File: src/rtl/seq_multiplier_if.sv
// Request/response bundle between the rasterizer and seq_multiplier.
// The master drives the operands and start; the slave returns the product and valid.
interface seq_multiplier_if #(
    parameter int unsigned WIDTH = 11
);
    logic signed [WIDTH-1:0]   a;
    logic signed [WIDTH-1:0]   b;
    logic                      start;
    logic signed [2*WIDTH-1:0] c;
    logic                      valid;

    modport master (output a, output b, output start, input c, input valid);
    modport slave  (input a, input b, input start, output c, output valid);
endinterface

File: src/rtl/seq_multiplier.sv
// Iterative signed shift-add multiplier on sign/magnitude operands.
// Define MULT_RADIX4_EN to retire two multiplier bits per clock instead of one.
module seq_multiplier #(
    parameter int unsigned WIDTH = 11
) (
    input logic             clock,
    input logic             reset,
    seq_multiplier_if.slave mul_io
);

`ifdef MULT_RADIX4_EN
    localparam int unsigned Iters = (WIDTH + 1) / 2;
`else
    localparam int unsigned Iters = WIDTH;
`endif
    localparam int unsigned CntW = $clog2(Iters + 1);
    localparam int unsigned PW   = 2 * WIDTH;

    typedef enum logic [1:0] {StIdle, StBusy, StDone} state_e;

    state_e                 state_q, state_d;
    logic [PW-1:0]          mcand_q, mcand_d;
    logic [WIDTH-1:0]       mplier_q, mplier_d;
    logic [PW-1:0]          acc_q, acc_d;
    logic [CntW-1:0]        cnt_q, cnt_d;
    logic                   sign_q, sign_d;
    logic                   cooldown_q, cooldown_d;
    logic signed [PW-1:0]   c_q, c_d;
    logic                   valid_q, valid_d;

    logic [WIDTH-1:0]       mag_a, mag_b;
    logic [PW-1:0]          addend;
    logic [PW-1:0]          mcand_shift;
    logic [WIDTH-1:0]       mplier_shift;

    // -2^(WIDTH-1) negates to itself, which is the correct unsigned magnitude.
    always_comb begin
        mag_a = mul_io.a[WIDTH-1] ? (~mul_io.a + WIDTH'(1)) : mul_io.a;
        mag_b = mul_io.b[WIDTH-1] ? (~mul_io.b + WIDTH'(1)) : mul_io.b;
    end

`ifdef MULT_RADIX4_EN
    always_comb begin
        addend = '0;
        unique case (mplier_q[1:0])
            2'd0: addend = '0;
            2'd1: addend = mcand_q;
            2'd2: addend = mcand_q << 1;
            2'd3: addend = mcand_q + (mcand_q << 1);
        endcase
        mcand_shift  = mcand_q << 2;
        mplier_shift = mplier_q >> 2;
    end
`else
    always_comb begin
        addend       = mplier_q[0] ? mcand_q : '0;
        mcand_shift  = mcand_q << 1;
        mplier_shift = mplier_q >> 1;
    end
`endif

    always_comb begin
        state_d    = state_q;
        mcand_d    = mcand_q;
        mplier_d   = mplier_q;
        acc_d      = acc_q;
        cnt_d      = cnt_q;
        sign_d     = sign_q;
        cooldown_d = cooldown_q;
        c_d        = c_q;
        valid_d    = 1'b0;

        case (state_q)
            StIdle: begin
                // First idle cycle after a result ignores start so the requester can reload.
                if (cooldown_q) begin
                    cooldown_d = 1'b0;
                end else if (mul_io.start) begin
                    mcand_d  = {{WIDTH{1'b0}}, mag_a};
                    mplier_d = mag_b;
                    sign_d   = mul_io.a[WIDTH-1] ^ mul_io.b[WIDTH-1];
                    acc_d    = '0;
                    cnt_d    = '0;
                    state_d  = StBusy;
                end
            end
            StBusy: begin
                acc_d    = acc_q + addend;
                mcand_d  = mcand_shift;
                mplier_d = mplier_shift;
                cnt_d    = cnt_q + CntW'(1);
                if (cnt_q == CntW'(Iters - 1)) begin
                    state_d = StDone;
                end
            end
            StDone: begin
                c_d        = sign_q ? -acc_q : acc_q;
                valid_d    = 1'b1;
                cooldown_d = 1'b1;
                state_d    = StIdle;
            end
            default: state_d = StIdle;
        endcase
    end

    always_ff @(posedge clock or posedge reset) begin
        if (reset) begin
            state_q    <= StIdle;
            mcand_q    <= '0;
            mplier_q   <= '0;
            acc_q      <= '0;
            cnt_q      <= '0;
            sign_q     <= 1'b0;
            cooldown_q <= 1'b0;
            c_q        <= '0;
            valid_q    <= 1'b0;
        end else begin
            state_q    <= state_d;
            mcand_q    <= mcand_d;
            mplier_q   <= mplier_d;
            acc_q      <= acc_d;
            cnt_q      <= cnt_d;
            sign_q     <= sign_d;
            cooldown_q <= cooldown_d;
            c_q        <= c_d;
            valid_q    <= valid_d;
        end
    end

    assign mul_io.c     = c_q;
    assign mul_io.valid = valid_q;

endmodule

File: src/flat_wrapper.sv
// flat-port wrapper written by rule: the top's interface ports become plain ports
module seq_multiplier_flat 
#(
    parameter int unsigned WIDTH = 11
)
  (clock, reset, mul_io_a, mul_io_b, mul_io_start, mul_io_c, mul_io_valid);
  seq_multiplier_if #(.WIDTH(WIDTH)) mul_io_i ();
  input logic clock;
  input logic reset;
  input wire logic [$bits(mul_io_i.a)-1:0] mul_io_a;
  input wire logic [$bits(mul_io_i.b)-1:0] mul_io_b;
  input wire logic [$bits(mul_io_i.start)-1:0] mul_io_start;
  output wire logic [$bits(mul_io_i.c)-1:0] mul_io_c;
  output wire logic [$bits(mul_io_i.valid)-1:0] mul_io_valid;
  assign mul_io_i.a = mul_io_a;
  assign mul_io_i.b = mul_io_b;
  assign mul_io_i.start = mul_io_start;
  assign mul_io_c = mul_io_i.c;
  assign mul_io_valid = mul_io_i.valid;
  seq_multiplier #(.WIDTH(WIDTH)) u_core (.clock(clock), .reset(reset), .mul_io(mul_io_i));
endmodule
File: config.mk
export PLATFORM = ihp-sg13g2
export DESIGN_NAME = seq_multiplier_flat
export DESIGN_NICKNAME = d
export VERILOG_FILES = /design/src/rtl/seq_multiplier_if.sv /design/src/rtl/seq_multiplier.sv /design/src/flat_wrapper.sv
export SDC_FILE = /design/constraint.sdc
export NUM_CORES = 1
export LEC_CHECK = 0
export ABC_AREA = 1
export BUFFER_PORTS_ARGS = -buffer_cell sg13g2_buf_2
export CORE_MARGIN = 25
export CORE_UTILIZATION = 50
export DETAILED_ROUTE_END_ITERATION = 12
export PLACE_DENSITY = 0.69
export SYNTH_ARGS = -nofsm -noshare
export SYNTH_HDL_FRONTEND = slang
export SYNTH_SLANG_ARGS = --single-unit
File: constraint.sdc
create_clock -name clock -period 2.4 [get_ports clock]
set_clock_uncertainty 0.15 [all_clocks]
set_input_delay 0.36 -clock clock [delete_from_list [all_inputs] [get_ports clock]]
set_output_delay 0.36 -clock clock [all_outputs]
set_load 0.02 [all_outputs]
==> results of run 1 <==
-- per-stage QoR --
step | total power, mW | cells | util, % | hold WS (ns) | setup slack (ns)
after floorplan | 4.65 | 682 | - | 0.0976 | 0.194
after global placement | 5.20 | 756 | 55.1 | 0.112 | 0.123
after detailed placement | 5.26 | 756 | 55.1 | 0.116 | 0.0892
after CTS | 6.17 | 783 | 57.6 | 0.0793 | 0.0756
after global routing | 6.64 | 820 | 59.3 | 0.0778 | -0.149
final | 6.22 | 820 | 59.3 | 0.0970 | 0.0601
-- area by class of cell --
| cell class | count | area [µm²] |
|---|---|---|
| multi-input cells | 473 | 4350 |
| inverters | 95 | 533 |
| fillers | 1001 | 7320 |
| clock inverters | 10 | 54.4 |
| repair buffers | 139 | 1100 |
| flip-flops and latches | 86 | 4220 |
| clock buffers | 17 | 392 |
-- power breakdown --
part / internal (mW) / switching, mW
logic: 0.863 / 1.40
clock network: 0.515 / 0.376
registers: 2.83 / 0.235
total: 4.21 / 2.02
-- cell usage in the layout, fill, tap and decap left out, types with 25 or more instances in the layout --
master    instances
nand3_1          29
a21oi_1          73
xnor2_1          25
inv_1           102
nor2_1           75
o21ai_1         105
dfrbpq_1         81
buf_2            52
nand2_1          63
nand2_2          29
buf_1            87
-- per-layer routing --
layer   wire (µm)  share of wire, %  track usage, %
Metal3       7830                44            11.4
Metal4        484               2.7               0
Metal2       9440                53            17.0
Metal5          0                 0               0
-- worst paths after layout --
kind | endpoint | slack, ns | depth (start not counted)
hold reg to reg | u_core.state_q[1] | 0.12 | 1
setup reg to reg | u_core.mul_io.c[17] | 0.06 | 25
setup / recovery | u_core.mul_io.c[17] | 0.06 | 25
hold / removal | u_core.mplier_q[10] | 0.1 | 3
max in group asynchronous | u_core.mul_io.c[11] | 1.26 | 4
min in group asynchronous | u_core.acc_q[19] | 0.28 | 2
-- what timing repair did --
| item | CTS | global route |
|---|---|---|
| setup buffers | 0 | 37 |
| setup endpoints to repair | 0 | 6 |
| gates resized for setup | 0 | 11 |
-- cells by family (layout without fill, tap and decap cells) --
logic type	after synthesis	after routing	synth area share [%]
buffers and inverters	123	261	8.17
DFF	86	86	45.3
AOI/OAI and AO/OA	186	186	18.4
xor gates and xnor gates	28	28	4.37
and+or+nand+nor	259	259	23.7
-- sequential cells by signal, summed over array words and instances (netlist names) --
| name | cells |
|---|---|
| u_core.acc_q | 22 |
| u_core.cnt_q | 4 |
| u_core.cooldown_q | 1 |
| u_core.mcand_q | 22 |
| u_core.mplier_q | 11 |
| u_core.mul_io.c | 22 |
| u_core.mul_io.valid | 1 |
| u_core.sign_q | 1 |
| u_core.state_q | 2 |
-- worst max-delay path, stage by stage, from the launching register on --
cell      delay (ns)
dfrbpq_2        0.19
inv_4           0.03
nand3_1         0.10
nand2b_2        0.14
nor2_2          0.08
nand2_2         0.07
nor2_2          0.08
nand3_1         0.12
nor2_2          0.09
nand2_2         0.07
nor2_2          0.08
nand2_2         0.06
nor2_2          0.08
nand2_2         0.07
nor2_2          0.08
nand2_2         0.06
buf_1           0.07
buf_1           0.07
buf_1           0.06
buf_1           0.07
buf_1           0.07
buf_1           0.06
buf_1           0.07
nand2_2         0.04
xnor2_1         0.09
a21oi_1         0.07
==> results_dict.tcl, run 1 <==
set metrics [dict create \
    post-synth-top-count-cell "o21ai_1" \
    worst_ep_required_time_ns 2.46 \
    worstMarginPinSlew_ns 0.346 \
    violations "max-fanout violations" \
    port_buffers 47 \
    synth.largest_area_cell "dfrbpq_1" \
    setup.worst_path.start "u_core.acc_q[0]" \
    hold_path_class "input pin to register" \
    drt_wl_total_um 17800 \
    cp-end-kind "register" \
    die_y_um 186 \
    cts_max_path_buffers 2 \
    p_per_area_mw_per_mm2 584 \
    ios 48 \
    htreeDepth 4 \
    ys_types 29 \
    rows 35 \
    path_max_fanout 3 \
    ant_nets 0 \
    syn_nets 707 \
    design_area_mm2 0.0107 \
    hold_buffers 0 \
    vias_per_cell 5.92 \
    yosysSeqAreaShare_pct 45.3 \
    worstReg2RegStart "u_core.acc_q[0]" \
    start_util_pct 51.8 \
    drive_gt1_share_pct 14.4 \
    netlist_instances 682 \
    slew_headroom_pct 86.2 \
    tap_cells 0 \
    grt.overflow.total 0 \
    vdd_drop_max_v 0.00631 \
    dpl.hpwl_um 13600 \
    arrival_ns 2.40 \
    place_area_mm2 0.00991 \
    synthTopCellsByCount "o21ai_1, inv_1, dfrbpq_1" \
    die_x_um 186 \
    synthFlopType "dfrbpq_1" \
    die_area_mm2 0.0348 \
    drv_fanout 1 \
    period_share_pct 97.5 \
    final_net_count 837 \
    yosys-top-cells-area "dfrbpq_1, o21ai_1, a21oi_1" \
    core_mm2 0.0180 \
    startpoint_type "register" \
    finalSetupTns_ns 0 \
    drt-initial-drc-count 234 \
    worst_hold_startpoint "mul_io_b[10]" \
    grt_pass1_vias 4689 \
    outcome "finished, violations left" \
    drc_errors 0 \
    hold_violations 0 \
    num_antenna_cells 0 \
    timing.final.crit_period_ns 2.34 \
    numCtsBuffers 17 \
    cts_root_buf "buf_4" \
    finalSetupViolCount 0 \
    rsz0062_at_grt "yes" \
    maxCapViolations 0 \
    cts_tree "built" \
    p_leak_nw 508 \
    max_freq_mhz 427 \
    synth_seq_cells 86 \
    insertion_delay_ns 0.34 \
    antenna_found_initial 0 \
    areaGrowthSynthToFinish_pct 14.5 \
    wl_per_cell_um 21.7 \
    finalMaxSlewViolations 0 \
    gp_congestion 0.502 \
    dr.pass1.iters 4 \
    syn_area_per_cell_um2 13.6 \
    critPathKind "register to register" \
    grt_util_all_layers_pct 6.95 \
    clkTransAtPathRegs_ns 0.04 \
    grt_pass1_wl_um 28200 \
    cts.sinks 86 \
    yosysWarnings 1 \
    synth_top_area_share_pct 45.3 \
    grt_start_max_net_pins 17 \
    vias 4855 \
    syn_area_mm2 0.00931 \
]
No activity file was read; power rests on OpenSTA's default activity.
==> run 2, diff against run 1 <==
ABC_AREA = not set   (was 1)
PLACE_DENSITY = 0.68   (was 0.69)
SKIP_LAST_GASP = 1   (was not set)
==> results_dict.tcl, run 2 <==
set metrics [dict create \
    cp.depth 11 \
    worstMarginPinSlew_ns 0.280 \
    critPathKind "register to register" \
    wl_metal3_um 8940 \
    drc_errors 0 \
    syn_area_per_cell_um2 14.1 \
    vias 5253 \
    wl_metal2_um 9990 \
    finalSetupViolCount 0 \
    dpl.hpwl_um 15300 \
    crit_family "compound AO/OA/AOI/OAI gates" \
    synth.largest_area_cell "dfrbpq_1" \
    hold_buffers 0 \
    synth_comb_area_leader "simple AND/OR/NAND/NOR gates" \
    slew_headroom_pct 88.8 \
    yosys-top-cells-area "dfrbpq_1, o21ai_1, nand2_1" \
    post-synth-top-count-cell "o21ai_1" \
    max_stage_delay_ns 0.26 \
    vias_per_cell 6.31 \
    cp-end-kind "register" \
    final_cell_mix "o21ai_1, nand2_1, dfrbpq_1" \
    cts.sinks 86 \
    outcome "finished, violations left" \
    path_max_fanout 7 \
    synth-compound-area-share_pct 21.0 \
    synth_seq_cells 86 \
    cts_root_buf "buf_8" \
    timing.final.crit_period_ns 2.26 \
    netlist_instances 740 \
    stdcell_count 832 \
    worstReg2RegEnd "u_core.acc_q[14]" \
    wl_metal4_um 581 \
    synth.area.mux_share_pct 0.174 \
    final_net_count 849 \
    ff2ff_setup_slack_ns 0.14 \
    hold_path_class "input pin to register" \
    core_mm2 0.0201 \
    die_y_um 194 \
    synth_top_area_share_pct 40.5 \
    die_x_um 194 \
    grt_util_all_layers_pct 6.99 \
    maxCapViolations 0 \
    numCtsBuffers 17 \
    num_antenna_cells 0 \
    grt.overflow.total 0 \
    startpoint_type "register" \
    syn_nets 765 \
    grt_pass1_wl_um 31200 \
    ios 48 \
    rows 37 \
    drv_fanout 1 \
    worst_ep_required_time_ns 2.42 \
    synthFlopType "dfrbpq_1" \
    worstReg2RegStart "u_core.acc_q[0]" \
    crit_path_end "u_core.acc_q[14]" \
    vdd_drop_max_v 0.00651 \
    drive_gt1_share_pct 9.01 \
    crit_top_cell "o21ai_1" \
    finalMaxSlewViolations 0 \
    dr.pass1.iters 5 \
    yosysSeqAreaShare_pct 40.5 \
    synthTopCellsByCount "o21ai_1, nand2_1, dfrbpq_1" \
    yosysWarnings 1 \
    synth-simple-area-share_pct 22.3 \
    htreeDepth 4 \
    grt_start_max_net_pins 17 \
    port_buffers 47 \
    cp_slowest_cell "a221oi_1" \
    synth-xor-area-share_pct 8.51 \
    insertion_delay_ns 0.30 \
    drt-initial-drc-count 334 \
    ant_nets 0 \
    wl_per_cell_um 23.5 \
    hold_ws_ns 0.120 \
    areaGrowthSynthToFinish_pct 12.0 \
    ctsResizeCount 0 \
    max_freq_mhz 442 \
    start_util_pct 51.9 \
    cts_max_path_buffers 2 \
    placedCellCount 797 \
    antenna_found_initial 0 \
    violations "max-fanout violations" \
    cts_tree "built" \
    tap_cells 0 \
    ys_types 31 \
    gp_congestion 0.479 \
    arrival_ns 2.28 \
    die_area_mm2 0.0378 \
    grt_pass1_vias 5114 \
    clkTransAtPathRegs_ns 0.03 \
    crit_buf_inv 0 \
    cts_setup_buffers 0 \
    hold_violations 0 \
    p_leak_nw 588 \
    final_common_cell "o21ai_1" \
    p_per_area_mw_per_mm2 584 \
    r2r_cells 11 \
    setup.worst_path.start "u_core.acc_q[0]" \
    syn_area_mm2 0.0104 \
    drt_wl_total_um 19500 \
    crit_chain "nand2_1 -> nor3_2 -> o21ai_1 -> a221oi_1 -> o21ai_1 -> or4_1 -> a221oi_1 -> xnor2_1 -> o21ai_1 -> nand2_1 -> o21ai_1" \
    period_share_pct 94.2 \
]
-- run 2: cell count changes in the layout (fill, tap and decap cells not counted), sizes merged, moves of 19 or more --
cell / delta
a21oi: -36
a21o: +19
nor2: -40
inv: -65
xor2: +28
a22oi: +26
-- run 2: cell families after synthesis --
logic type / after synthesis
and+or+nand+nor: 273
AOI/OAI and AO/OA: 220
buffers and inverters: 99
DFF: 86
xor gates and xnor gates: 61
muxes: 1
-- run 2: layout make-up --
type	instances	area, µm²
Clock buffer	17	749
Clock inverter	10	54.4
Fill cell	1108	8410
Inverter	30	163
Multi-Input combinational cell	555	5410
Sequential cell	86	4210
Timing Repair Buffer	134	1070
-- run 2: worst register-to-register path: stages, from the launching register on --
cell and delay, ns:
dfrbpq_1 0.24, nand2_1 0.17, nor3_2 0.16, o21ai_1 0.15
a221oi_1 0.24, o21ai_1 0.15, or4_1 0.24, a221oi_1 0.26
xnor2_1 0.16, o21ai_1 0.11, nand2_1 0.07, o21ai_1 0.04
-- run 2: worst min-delay path by stage --
stage | endpoint | startpoint | depth (start not counted) | slack [ns]
floorplan | u_core.mcand_q[21] | u_core.mcand_q[21] | 2 | 0.12
global placement | u_core.mul_io.c[6] | u_core.mul_io.c[6] | 2 | 0.12
detailed placement | u_core.mul_io.c[19] | u_core.mul_io.c[19] | 2 | 0.13
CTS | u_core.mcand_q[0] | mul_io_a[0] | 3 | 0.11
global route | u_core.mcand_q[0] | mul_io_a[0] | 3 | 0.12
finish | u_core.mcand_q[0] | mul_io_a[0] | 3 | 0.12
-- run 2: routing by layer --
metal	GRT usage (%)	share of wire (%)	vias to the layer above
Metal5	0	0.12	-
Metal1	-	-	2759
Metal3	11.4	46	130
Metal4	0.0957	3.0	3
Metal2	17.1	51	2361
-- run 2: through the flow --
step / area (µm²) / worst slack [ns] / power, mW / TNS [ns] / utilization [%]
after CTS: 11600 / 0.0656 / 6.81 / 0 / 57.8
after global placement: 10800 / 0.215 / 5.23 / 0 / 53.8
final: 11700 / 0.140 / 6.81 / 0 / 58.1
after floorplan: 10400 / 0.194 / 4.79 / 0 / -
after global routing: 11700 / -0.00922 / 7.23 / -0.0160 / 58.1
after detailed placement: 10800 / 0.0901 / 5.31 / 0 / 53.8
-- run 2: report_power, final --
group	internal [mW]	switching, mW
registers	2.69	0.383
clock network	1.01	0.464
logic	0.923	1.34
==> run 3, diff against run 2 <==
PLACE_DENSITY = 0.71   (was 0.68)
clock period = 1.9 ns   (was 2.4 ns; I/O delays follow)
==> results_dict.tcl, run 3 (synthesis gave the netlist of run 2 again) <==
set metrics [dict create \
    final_common_cell "buf_1" \
    hold_end "u_core.mcand_q[0]" \
    slew_headroom_pct 86.8 \
    grt_pass1_vias 5866 \
    placedCellCount 896 \
    max_freq_mhz 495 \
    dp_slack_ns -0.233 \
    antenna_found_initial 0 \
    ant_nets 0 \
    p_leak_nw 532 \
    finalSetupTns_ns -0.822 \
    dr.pass1.iters 5 \
    path_max_fanout 4 \
    drt-initial-drc-count 421 \
    fin_ws_ns -0.121 \
    die_y_um 194 \
    violations "max-fanout violations, negative setup slack" \
    start_util_pct 51.9 \
    num_antenna_cells 0 \
    holdPathStages 3 \
    drive_gt1_share_pct 12.3 \
    cts_root_buf "buf_8" \
    finalMaxSlewViolations 0 \
    vias 5912 \
    totalPowerFinal_mw 9.24 \
    areaGrowthSynthToFinish_pct 22.6 \
    numCtsBuffers 17 \
    cp-end-kind "register" \
    period_share_pct 106 \
    timing.final.crit_period_ns 2.02 \
    drv_fanout 1 \
    clkTransAtPathRegs_ns 0.03 \
    maxCapViolations 0 \
    drc_errors 0 \
    finalSetupViolCount 11 \
    grt.overflow.total 0 \
    final_cell_mix "buf_1, o21ai_1, nand2_1" \
    ff2ff_setup_slack_ns -0.12 \
    vias_per_cell 6.15 \
    htreeDepth 4 \
    outcome "finished, violations left" \
    worstReg2RegStart "u_core.acc_q[1]" \
    vdd_drop_max_v 0.0205 \
    hold_path_class "input pin to register" \
    dpl.hpwl_um 17000 \
    worst_hold_startpoint "mul_io_a[0]" \
    ios 48 \
    insertion_delay_ns 0.30 \
    die_x_um 194 \
    p_per_area_mw_per_mm2 724 \
    grt_util_all_layers_pct 8.06 \
    cts.sinks 86 \
    worst_ep_required_time_ns 1.93 \
    stdcell_count 961 \
    grt_pass1_wl_um 35600 \
    final_net_count 978 \
    port_buffers 47 \
    cts_tree "built" \
    core_mm2 0.0201 \
    hold_buffers 0 \
    grt_start_max_net_pins 17 \
    gp_congestion 0.489 \
    drt_wl_total_um 22300 \
    rows 37 \
    r2r_cells 12 \
    worstMarginPinSlew_ns 0.330 \
    critPathKind "register to register" \
    startpoint_type "register" \
    worstReg2RegEnd "u_core.mul_io.c[21]" \
    die_area_mm2 0.0378 \
    rsz0062_at_grt "yes" \
    tap_cells 0 \
    arrival_ns 2.05 \
    wl_per_cell_um 23.2 \
    hold_violations 0 \
    cts_max_path_buffers 2 \
]
-- run 3: worst max-delay path by stage --
stage / startpoint / end / cells after the start
after floorplan: u_core.acc_q[0] / u_core.mul_io.c[21] / 13
after global routing: u_core.acc_q[1] / u_core.mul_io.c[21] / 12
final: u_core.acc_q[1] / u_core.mul_io.c[21] / 12
after CTS: u_core.acc_q[2] / u_core.acc_q[20] / 12
after detailed placement: u_core.acc_q[2] / u_core.acc_q[21] / 11
after global placement: u_core.acc_q[2] / u_core.acc_q[21] / 11
-- run 3: what timing repair did --
action / in CTS / in global routing
hold endpoints to repair: 0 / 0
setup buffers: 30 / 13
pin swaps: 17 / 40
endpoints found under the setup margin: 9 / 16
resized for setup: 17 / 20
-- run 3: worst max-delay path, stage by stage (launching register included) --
cell and delay, ns:
dfrbpq_2 0.20, buf_1 0.07, or3_1 0.15, or4_1 0.21, nor4_2 0.16, nand3b_1 0.15, or3_1 0.18, nor2_2 0.07
nand3_1 0.10, or3_1 0.17, o21ai_1 0.11, xor2_1 0.12, o21ai_1 0.06
-- run 3: routing by layer --
layer / GRT usage [%] / routed length [µm] / vias to the layer above
Metal4: 0.0359 / 929 / 2
Metal3: 12.8 / 9940 / 206
Metal2: 20.2 / 11400 / 2681
Metal5: 0 / 1 / -
Metal1: - / - / 3023
-- run 3: power by group --
group	internal [mW]	switching [mW]
registers	3.42	0.383
logic	1.51	2.05
clock network	1.28	0.597
total	6.21	3.03
-- run 3: area by class of cell --
class / instances / area, µm²
fill: 1068 / 7310
multi-input combinational: 555 / 5460
sequential: 86 / 4230
timing repair buffer: 263 / 2090
clock buffer: 17 / 749
inverter: 30 / 169
clock inverter: 10 / 54.4
-- run 3: stage by stage --
step	hold WS (ns)	cell area (µm²)	utilization, %
floorplan	0.117	10400	-
global route	0.0280	12800	63.6
detailed placement	0.125	11600	57.6
global placement	0.121	11600	57.6
finish	0.0341	12800	63.6
CTS	0.0218	12600	63.0
